**src/rtl/jk_up_down_counter_n.sv**
```systemverilog
`default_nettype none
//==============================================================================
// Module   : jk_up_down_counter_n
// Function : Modulo-MODULUS up/down counter with IDLE/RUN/HALT control,
//            wrap or one-shot terminal behaviour and synchronous load.
// Options  : define JK_COUNTER_CAPTURE_EN to add the capture/capturedValue port.
// Revision : 1.0 - initial release
//==============================================================================
module jk_up_down_counter_n #(
   parameter int WIDTH   = 5,
   parameter int MODULUS = 32
) (
   input  logic             clockPulse,
   input  logic             reset,
   input  logic             enable,
   input  logic             upDown,
   input  logic             oneShot,
   input  logic             start,
   input  logic             load,
   input  logic [WIDTH-1:0] loadValue,
`ifdef JK_COUNTER_CAPTURE_EN
   input  logic             capture,
   output logic [WIDTH-1:0] capturedValue,
`endif
   output logic [WIDTH-1:0] Result,
   output logic             terminalCount,
   output logic             wrapPulse,
   output logic             busy,
   output logic             done
);

   localparam logic [1:0]       c_stIdle = 2'd0;
   localparam logic [1:0]       c_stRun  = 2'd1;
   localparam logic [1:0]       c_stHalt = 2'd2;
   localparam logic [WIDTH-1:0] c_maxVal = WIDTH'(MODULUS - 1);

   logic [1:0]       r_state;
   logic [1:0]       w_nextState;
   logic [WIDTH-1:0] r_result;
   logic [WIDTH-1:0] w_nextResult;
   logic [WIDTH-1:0] w_terminal;
   logic [WIDTH-1:0] w_clampedLoad;
   logic             r_wrapPulse;
   logic             r_busy;
   logic             r_done;
   logic             w_wrap;
   logic             w_busyNext;
   logic             w_doneNext;
   logic             w_atTerminal;
   logic             w_countStep;

   assign w_terminal    = upDown ? c_maxVal : '0;
   assign w_atTerminal  = (r_result == w_terminal);
   // A load pre-empts the count step but not the start-driven state change.
   assign w_countStep   = !load && enable && (r_state == c_stRun);
   assign w_clampedLoad = ({{(32-WIDTH){1'b0}}, loadValue} >= 32'(MODULUS)) ? c_maxVal : loadValue;

   always_ff @(posedge clockPulse) begin
      if (reset) begin
         r_state     <= c_stIdle;
         r_result    <= '0;
         r_wrapPulse <= 1'b0;
         r_busy      <= 1'b0;
         r_done      <= 1'b0;
      end else begin
         r_state     <= w_nextState;
         r_result    <= w_nextResult;
         r_wrapPulse <= w_wrap;
         r_busy      <= w_busyNext;
         r_done      <= w_doneNext;
      end
   end

   always_comb begin
      w_nextState = r_state;
      case (r_state)
         c_stIdle: if (start) w_nextState = c_stRun;
         c_stRun:  if (w_countStep && w_atTerminal && oneShot) w_nextState = c_stHalt;
         c_stHalt: if (start) w_nextState = c_stRun;
         default:  w_nextState = c_stIdle;
      endcase
   end

   always_comb begin
      w_busyNext = (w_nextState == c_stRun);
      w_doneNext = (w_nextState == c_stHalt);
   end

   always_comb begin
      w_nextResult = r_result;
      w_wrap       = 1'b0;
      if (load) begin
         w_nextResult = w_clampedLoad;
      end else if ((r_state == c_stHalt) && start) begin
         w_nextResult = upDown ? '0 : c_maxVal;
      end else if (w_countStep) begin
         if (w_atTerminal) begin
            if (!oneShot) begin
               w_nextResult = upDown ? '0 : c_maxVal;
               w_wrap       = 1'b1;
            end
         end else if (upDown) begin
            w_nextResult = r_result + WIDTH'(1);
         end else begin
            w_nextResult = r_result - WIDTH'(1);
         end
      end
   end

`ifdef JK_COUNTER_CAPTURE_EN
   logic [WIDTH-1:0] r_captured;

   always_ff @(posedge clockPulse) begin
      if (reset) begin
         r_captured <= '0;
      end else if (capture) begin
         r_captured <= r_result;
      end
   end

   assign capturedValue = r_captured;
`endif

   assign Result        = r_result;
   assign terminalCount = w_atTerminal;
   assign wrapPulse     = r_wrapPulse;
   assign busy          = r_busy;
   assign done          = r_done;

endmodule
`default_nettype wire

```
**config.mk**
```make
export PLATFORM = ihp-sg13g2
export DESIGN_NAME = jk_up_down_counter_n
export DESIGN_NICKNAME = d
export VERILOG_FILES = /design/src/rtl/jk_up_down_counter_n.sv
export SDC_FILE = /design/constraint.sdc
export NUM_CORES = 1
export LEC_CHECK = 0
export ABC_CLOCK_PERIOD_IN_PS = 2200
export BUFFER_PORTS_ARGS = -buffer_cell sg13g2_buf_2
export CAP_MARGIN = 20
export CORE_AREA = 18 18 81 84
export DETAILED_ROUTE_END_ITERATION = 16
export DIE_AREA = 0 0 99 102
export GPL_TIMING_DRIVEN = 0
export PLACE_DENSITY = 0.64
export SYNTH_ARGS = -nofsm -noshare
export SYNTH_HDL_FRONTEND = slang
export SYNTH_SLANG_ARGS = --single-unit
export TNS_END_PERCENT = 1
```
**constraint.sdc**
```tcl
create_clock -name clockPulse -period 2.2 [get_ports clockPulse]
set_clock_uncertainty 0.1 [all_clocks]
set_input_delay 0.11 -clock clockPulse [delete_from_list [all_inputs] [get_ports clockPulse]]
set_output_delay 0.11 -clock clockPulse [all_outputs]
set_load 0.005 [all_outputs]
```
==> results of run 1 <==
[layout by cell type (no fill, tap or decap), drive strengths merged, types with 2 or more instances in the layout]
cell type,n
nand2,8
dfrbpq,8
and3,2
nor2,7
o21ai,7
nand2b,4
or2,2
a21oi,4
a22oi,4
nor4,3
nor3,7
buf,37
nand3,6
and4,2
nor2b,3
tiehi,8
a221oi,7
nand4,6
inv,9
and2,7
[path summary, 6_finish.rpt]
kind / endpoint / depth (start not counted) / from
setup / recovery: Result[2] / 7 / Result[2]
hold / removal: r_state[1] / 2 / reset
setup reg to reg: Result[2] / 7 / Result[2]
hold reg to reg: r_state[1] / 3 / r_state[0]
[cell type report]
cell class / instances / share of cell area, %
multi-input combinational: 84 / 48.6
buffer: 7 / 7.25
tie: 8 / 3.32
clock buffer: 3 / 1.55
timing repair buffer: 28 / 14.1
sequential: 8 / 22.4
inverter: 9 / 2.80
[power groups by stage]
stage | combinational [mW] | sequential, mW | clock [mW]
6_report | 0.107 | 0.217 | 0.0562
5_1_grt | 0.118 | 0.219 | 0.0660
4_1_cts | 0.106 | 0.218 | 0.0582
3_5_place_dp | 0.105 | 0.220 | 0
3_3_place_gp | 0.101 | 0.220 | 0
2_1_floorplan | 0.0717 | 0.218 | 0
[registers in the layout, indices dropped and copies added (netlist names)]
signal,cells
r_state,2
Result,5
wrapPulse,1
[worst max-delay path, stage by stage, from the launching register on]
cell and delay, ps:
dfrbpq_1 230, buf_16 100, buf_1 140, nor4_2 190, a22oi_1 170, o21ai_1 240
nand3_1 160, a221oi_1 170
[metal layers]
layer	vias up	routed length, µm
Metal5	-	0
Metal2	404	1750
Metal3	24	1320
Metal4	0	98
Metal1	471	-
[timing repair]
item	in CTS	in global routing
endpoints found under the hold margin	0	1
hold buffers	0	1
setup endpoints to repair	0	0
[logic make-up (layout without fill, tap and decap cells)]
kind of cell / count (synthesis) / in the layout / synth area share (%)
compound gates: 23 / 23 / 18.1
xor+xnor: 1 / 1 / 1.02
buf+inv: 16 / 47 / 12.3
flops: 8 / 8 / 27.5
other cells: 1 / 8 / 0.509
simple gates: 60 / 60 / 40.6
==> flow_metrics.py, run 1 <==
metrics = {
    "detailed_routing": {
        "avgRoutedWirePerCell_um": 21.5,
        "num_vias": 899,
        "drtIter0Drc": 80,
        "avgViaCountPerCell": 6.12,
        "totalWireLength_um": 3160,
        "first_pass_iters": 4,
        "ant_nets": 0,
        "drc": 0,
    },
    "global_routing": {
        "use_metal4_pct": 0,
        "grtUsagemetal2_pct": 11.8,
        "overflow": 0,
        "grt_pass1_wl_um": 5160,
        "grt-busiest-layer": "Metal2",
        "globalRoutemetal3Util_pct": 6.43,
        "grt_pass1_vias": 870,
        "grtUsageTotal_pct": 4.43,
        "antenna_found_initial": 0,
        "grt_max_degree": 9,
    },
    "timing": {
        "max_freq_ghz": 0.610,
        "fin_ws_ps": 562,
        "setup_tns_ps": 0,
        "hold_viol_final": 0,
        "min_period_over_period_pct": 74.5,
        "setup_violations": 0,
        "drv_fanout": 0,
        "slew_violations": 0,
        "hold-worst-slack_ps": 42.0,
        "worstMarginPinSlew_ps": 236,
        "relSlewSlack_pct": 90.6,
        "rsz0062_at_grt": "no",
        "period_minus_slack_ps": 1640,
    },
    "cells_and_area": {
        "stdcell_area_um2": 1750,
        "diodes": 0,
        "fin_nets": 161,
        "fill_cells": 265,
        "syn2layout_area_growth_pct": 22.8,
        "final_util_pct": 43.7,
        "multi_input_area_um2": 851,
        "drive_gt1_share_pct": 18.4,
        "ff_latch_area_um2": 392,
        "layoutNonFillerInstCount": 147,
    },
    "cts": {
        "clk_latency_ps": 150,
        "h-tree-depth": 1,
        "ctsResizeCount": 0,
        "cts_setup_buffers": 0,
        "numCtsBuffers": 3,
        "cts-root-buf": "buf_2",
        "cts.sinks": 8,
        "clkTransAtPathRegs_ps": 50,
        "tritoncts": "done",
        "cts.path.max_buffers": 2,
    },
    "pwr": {
        "ir_drop_mv": 1.09,
        "pwr-share-comb_pct": 28.2,
        "swShare_pct": 24.1,
        "p_total_mw": 0.381,
        "clkPwrFrac_pct": 14.8,
        "leakage_nw": 148,
        "p_per_area_nw_per_um2": 218,
        "switching_power_mw": 0.0920,
        "pwr-share-seq_pct": 57.1,
        "intPower_mw": 0.289,
    },
    "setup_path": {
        "worstPathRequired_ps": 2100,
        "worst_ep_arrival_time_ps": 1540,
        "cp-end-kind": "flip-flop",
        "crit_fanout": 8,
        "regToRegSetupSlack_ps": 560,
        "worstSetupPathType": "reg -> reg",
        "critPathLaunchType": "flip-flop",
    },
    "floorplanning": {
        "dieWidth_um": 99,
        "dieArea_um2": 10100,
        "rows": 17,
        "core_um2": 4010,
        "start_util_pct": 35.6,
        "die_h_um": 102,
        "taps": 0,
        "ioPinCount": 21,
    },
    "logic_synthesis": {
        "synthTopCellsByCount": "9 x inv_1, 8 x dfrbpq_1, 8 x nand2_1",
        "ys.flop_type": "dfrbpq_1",
        "netlist_area_um2": 1430,
        "yosysSeqAreaShare_pct": 27.5,
        "synth_area_leaders": "dfrbpq_1 27%, a221oi_1 7.1%, buf_16 6.4%, nand4_1 4.6%, and2_1 4.5%",
        "synth_cell_types": 28,
        "yosysMostFrequentCell": "inv_1",
        "yosys_warnings": 1,
        "yosys.area.top_type_share_pct": 27.5,
        "avgSynthCellArea_um2": 13.1,
        "synth.largest_area_cell": "dfrbpq_1",
        "ys_ff_latch": 8,
        "postSynthCellCount": 109,
    },
    "placed_design": {
        "io_buffers": 19,
        "pre_cts_ws_ps": 602,
        "place_area_um2": 1710,
        "hpwlAfterDp_um": 2580,
        "globalplace.congestion": 0.453,
        "dp.cells": 143,
    },
    "job": {
        "drv_cap": 0,
    },
    "outcome": {
        "status": "completed",
    },
    "hold_path": {
        "hp-class": "in -> reg",
    },
}
No activity file was read; power rests on OpenSTA's default activity.
==> run 2, diff against run 1 <==
--- a/config.mk
+++ b/config.mk
@@ -5,7 +5,7 @@
 export SDC_FILE = /design/constraint.sdc
 export NUM_CORES = 1
 export LEC_CHECK = 0
-export ABC_CLOCK_PERIOD_IN_PS = 2200
+export ABC_CLOCK_PERIOD_IN_PS = 1600
 export BUFFER_PORTS_ARGS = -buffer_cell sg13g2_buf_2
 export CAP_MARGIN = 20
 export CORE_AREA = 18 18 81 84
==> constraint.sdc (replaced) <==
create_clock -name clockPulse -period 1.6 [get_ports clockPulse]
set_clock_uncertainty 0.1 [all_clocks]
set_input_delay 0.08 -clock clockPulse [delete_from_list [all_inputs] [get_ports clockPulse]]
set_output_delay 0.08 -clock clockPulse [all_outputs]
set_load 0.005 [all_outputs]
==> run 2 against run 1 <==
Against the previous run: non-clock buffer count up 4; utilization up 0.81 points; clock-buffer cell count is the same; fmax up 11%; global-route usage grew 0.052 points.
==> flow_metrics.py, run 2 (synthesized netlist as in run 1, its figures left out) <==
metrics = {
    "placed_design": {
        "pre_cts_ws_ps": 2.22,
        "globalplace.congestion": 0.453,
        "hpwlAfterDp_um": 2580,
        "dp.cells": 143,
        "io_buffers": 19,
        "place_area_um2": 1710,
    },
    "detailed_routing": {
        "num_vias": 921,
        "wl_metal3_um": 1330,
        "drtIter0Drc": 77,
        "avgViaCountPerCell": 6.10,
        "metal4_length_um": 101,
        "totalWireLength_um": 3320,
        "ant_nets": 0,
        "first_pass_iters": 4,
        "wl_metal2_um": 1890,
        "drc": 0,
        "avgRoutedWirePerCell_um": 22.0,
    },
    "setup_path": {
        "crit_fanout": 8,
        "cp_slowest_cell": "dfrbpq_1",
        "regToRegSetupSlack_ps": 120,
        "path_buf_inv": 3,
        "worstPathRequired_ps": 1510,
        "path_delay_family": "compound AO/OA/AOI/OAI gates",
        "critPathLaunchType": "flip-flop",
        "cp-end-kind": "flip-flop",
        "slowest_delay_ps": 230,
        "worstPathCellList": "buf_16 > buf_2 > nor4_2 > a22oi_1 > o21ai_1 > buf_1 > a22oi_1 > a221oi_1",
        "worstSetupPathType": "reg -> reg",
        "worst_ep_arrival_time_ps": 1390,
        "crit_top_cell": "a22oi_1",
    },
    "hold_path": {
        "hp-class": "in -> reg",
    },
    "timing": {
        "setup_violations": 0,
        "rsz0062_at_grt": "no",
        "max_freq_ghz": 0.676,
        "setup_tns_ps": 0,
        "relSlewSlack_pct": 91.5,
        "fin_ws_ps": 121,
        "period_minus_slack_ps": 1480,
        "slew_violations": 0,
        "min_period_over_period_pct": 92.5,
        "drv_fanout": 0,
        "worstMarginPinSlew_ps": 213,
        "hold_viol_final": 0,
        "hold-worst-slack_ps": 12.2,
    },
    "cts": {
        "numCtsBuffers": 3,
        "cts.path.max_buffers": 2,
        "clkTransAtPathRegs_ps": 50,
        "tritoncts": "done",
        "h-tree-depth": 1,
        "clk_latency_ps": 150,
        "cts.sinks": 8,
        "cts-root-buf": "buf_2",
    },
    "outcome": {
        "status": "completed",
    },
    "floorplanning": {
        "dieWidth_um": 99,
        "ioPinCount": 21,
        "die_h_um": 102,
        "dieArea_um2": 10100,
        "start_util_pct": 35.6,
        "core_um2": 4010,
        "taps": 0,
        "rows": 17,
    },
    "cells_and_area": {
        "drive_gt1_share_pct": 19.2,
        "largest_reg_flops": 5,
        "layout.cells.most_common_list": "24 x buf_2, 15 x buf_1, 9 x inv_1",
        "fill_cells": 268,
        "stdcell_area_um2": 1780,
        "final_common_cell": "buf_2",
        "layoutNonFillerInstCount": 151,
        "final_util_pct": 44.5,
        "diodes": 0,
        "fin_nets": 165,
        "syn2layout_area_growth_pct": 25.1,
    },
    "global_routing": {
        "grt_pass1_vias": 884,
        "grt_max_degree": 9,
        "overflow": 0,
        "grtUsageTotal_pct": 4.48,
        "antenna_found_initial": 0,
        "grt_pass1_wl_um": 5230,
    },
    "pwr": {
        "leakage_nw": 145,
        "p_per_area_nw_per_um2": 297,
        "intPower_mw": 0.401,
        "ir_drop_mv": 1.54,
        "pwr-share-seq_pct": 56.4,
        "switching_power_mw": 0.129,
        "pwr-share-comb_pct": 29.0,
        "p_total_mw": 0.530,
        "clkPwrFrac_pct": 14.6,
        "swShare_pct": 24.3,
    },
    "job": {
        "drv_cap": 0,
    },
}
## run 2: cell types whose count changed in the layout (fill, tap and decap cells not counted)
cell	change
buf_2	+2
buf_1	+2
## run 2: worst paths after layout
path               from          to  cells after the start
max reg2reg   Result[3]   Result[4]                      8
max           Result[3]   Result[4]                      8
min reg2reg  r_state[0]  r_state[1]                      3
min               reset  r_state[1]                      2
## run 2: power groups by stage
stage	combinational [mW]	clock, mW	sequential (mW)
2_1_floorplan	0.0986	0	0.300
3_3_place_gp	0.138	0	0.302
3_5_place_dp	0.144	0	0.303
4_1_cts	0.147	0.0801	0.299
5_1_grt	0.169	0.0907	0.300
6_report	0.154	0.0773	0.299
## run 2: area by class of cell
cell class | count | area (µm²) | share of cell area (%)
inverter | 9 | 49.0 | 2.75
multi-input combinational | 84 | 851 | 47.7
sequential | 8 | 392 | 22.0
buffer | 7 | 127 | 7.12
timing repair buffer | 32 | 279 | 15.7
tie | 8 | 58.1 | 3.26
clock buffer | 3 | 27.2 | 1.53
## run 2: routing by layer
metal / vias to the layer above / part of all wire (%) / track usage [%]
Metal5: - / 0 / 0
Metal4: 0 / 3.0 / 0
Metal3: 24 / 40 / 6.50
Metal2: 417 / 57 / 12.0
Metal1: 480 / - / -
## run 2: what timing repair did
| item | CTS | global route |
|---|---|---|
| endpoints found under the setup margin | 1 | 5 |
| hold buffers | 1 | 0 |
| pin swaps | 1 | 3 |
| setup buffers | 1 | 3 |
| gates resized for setup | 0 | 2 |
| endpoints found under the hold margin | 1 | 0 |
==> run 3, diff against run 2 <==
--- a/config.mk
+++ b/config.mk
@@ -5,7 +5,7 @@
 export SDC_FILE = /design/constraint.sdc
 export NUM_CORES = 1
 export LEC_CHECK = 0
-export ABC_CLOCK_PERIOD_IN_PS = 1600
+export ABC_CLOCK_PERIOD_IN_PS = 1700
 export BUFFER_PORTS_ARGS = -buffer_cell sg13g2_buf_2
 export CAP_MARGIN = 20
 export CORE_AREA = 18 18 81 84
==> constraint.sdc (replaced) <==
create_clock -name clockPulse -period 1.7 [get_ports clockPulse]
set_clock_uncertainty 0.1 [all_clocks]
set_input_delay 0.085 -clock clockPulse [delete_from_list [all_inputs] [get_ports clockPulse]]
set_output_delay 0.085 -clock clockPulse [all_outputs]
set_load 0.005 [all_outputs]
==> run 3 against run 2 <==
Against the previous run: clock-buffer cell count unchanged; critical endpoint unchanged; first-iteration DRC count decreased by 22%; die area did not move; fmax down 5.5%; register-to-register slack barely moved; largest power group unchanged.
==> flow_metrics.py, run 3 (synthesized netlist as in run 1, its figures left out) <==
metrics = {
    "outcome": {
        "status": "completed",
    },
    "detailed_routing": {
        "first_pass_iters": 4,
        "num_vias": 896,
        "drc": 0,
        "drtIter0Drc": 60,
        "avgViaCountPerCell": 6.05,
        "totalWireLength_um": 3180,
        "avgRoutedWirePerCell_um": 21.5,
        "ant_nets": 0,
    },
    "floorplanning": {
        "taps": 0,
        "dieWidth_um": 99,
        "rows": 17,
        "die_h_um": 102,
        "core_um2": 4010,
        "ioPinCount": 21,
        "dieArea_um2": 10100,
        "start_util_pct": 35.6,
    },
    "placed_design": {
        "pre_cts_ws_ps": 102,
        "hpwlAfterDp_um": 2580,
        "globalplace.congestion": 0.453,
        "io_buffers": 19,
    },
    "setup_path": {
        "worstSetupPathType": "reg -> reg",
        "worst_ep_arrival_time_ps": 1480,
        "r2r_cells": 8,
        "worstPathRequired_ps": 1610,
        "critPathLaunchType": "flip-flop",
        "cp-end-kind": "flip-flop",
        "crit_fanout": 8,
    },
    "timing": {
        "hold_viol_final": 0,
        "min_period_over_period_pct": 92.1,
        "period_minus_slack_ps": 1570,
        "relSlewSlack_pct": 91.6,
        "setup_violations": 0,
        "slew_violations": 0,
        "worstMarginPinSlew_ps": 211,
        "fin_ws_ps": 134,
        "max_freq_ghz": 0.638,
        "rsz0062_at_grt": "no",
        "drv_fanout": 0,
        "hold-worst-slack_ps": 19.5,
        "setup_tns_ps": 0,
    },
    "job": {
        "drv_cap": 0,
    },
    "cells_and_area": {
        "diodes": 0,
        "drive_gt1_share_pct": 18.9,
        "layout.cells.most_common_list": "23 x buf_2, 13 x buf_1, 9 x inv_1",
        "ff_latch_area_um2": 392,
        "largest_reg_flops": 5,
        "final_common_cell": "buf_2",
        "syn2layout_area_growth_pct": 23.4,
        "fill_cells": 267,
        "multi_input_area_um2": 851,
        "fin_nets": 162,
    },
    "cts": {
        "cts.path.max_buffers": 2,
        "ctsResizeCount": 0,
        "clk_latency_ps": 150,
        "h-tree-depth": 1,
        "tritoncts": "done",
        "cts-root-buf": "buf_2",
        "cts.sinks": 8,
        "clkTransAtPathRegs_ps": 50,
        "numCtsBuffers": 3,
    },
    "pwr": {
        "p_per_area_nw_per_um2": 281,
        "ir_drop_mv": 1.41,
        "p_total_mw": 0.494,
        "leakage_nw": 147,
    },
    "global_routing": {
        "grt_max_degree": 9,
        "grt_pass1_vias": 879,
        "grt_pass1_wl_um": 5200,
        "grtUsageTotal_pct": 4.45,
        "antenna_found_initial": 0,
        "overflow": 0,
    },
    "hold_path": {
        "whs_path_depth": 2,
        "hp-class": "in -> reg",
    },
}
==> run 3: cell types whose count changed in the layout (fill, tap and decap cells not counted) <==
cell,before,now
buf_1,15,13
buf_2,24,23
==> run 3: area by class of cell <==
class | count | area share (%)
timing repair buffer | 29 | 14.5
clock buffer | 3 | 1.55
multi-input combinational | 84 | 48.4
inverter | 9 | 2.78
buffer | 7 | 7.22
sequential | 8 | 22.3
tie | 8 | 3.30
==> run 3: metal layers <==
metal	wire [µm]	track usage, %	vias up
Metal4	88	0	0
Metal5	0	0	-
Metal1	-	-	473
Metal2	1760	11.8	406
Metal3	1330	6.50	17
==> run 3: path summary, 6_finish.rpt <==
kind	from	to	slack [ps]
worst max register to register	Result[2]	Result[4]	130
worst min register to register	r_state[0]	r_state[1]	280
worst max-delay path	Result[2]	Result[4]	130
worst min-delay path	reset	r_state[1]	20
==> run 3: critical path, cell delays in order (launching register included) <==
cell and delay [ps]:
dfrbpq_1 230, buf_16 100, buf_1 140, nor4_2 190
a22oi_1 160, o21ai_1 160, buf_2 130, a22oi_1 80
a221oi_1 150
==> run 3: repair_timing <==
action / CTS / global route
hold buffers: 1 / 0
endpoints found under the hold margin: 1 / 0
setup endpoints to repair: 0 / 5
setup buffers: 0 / 1
==> run 3: power breakdown <==
group          switching (mW)  internal, mW
combinational          0.0694        0.0707
sequential             0.0124         0.269
clock                  0.0379        0.0348
total                   0.120         0.375
==> run 3: per-stage QoR <==
step | util [%] | area (µm²) | std cells
after floorplan | - | 1480 | 116
after detailed placement | 42.6 | 1710 | 143
after CTS | 43.7 | 1750 | 147
final | 43.9 | 1760 | 148
after global routing | 43.9 | 1760 | 148
after global placement | 41.1 | 1650 | 135
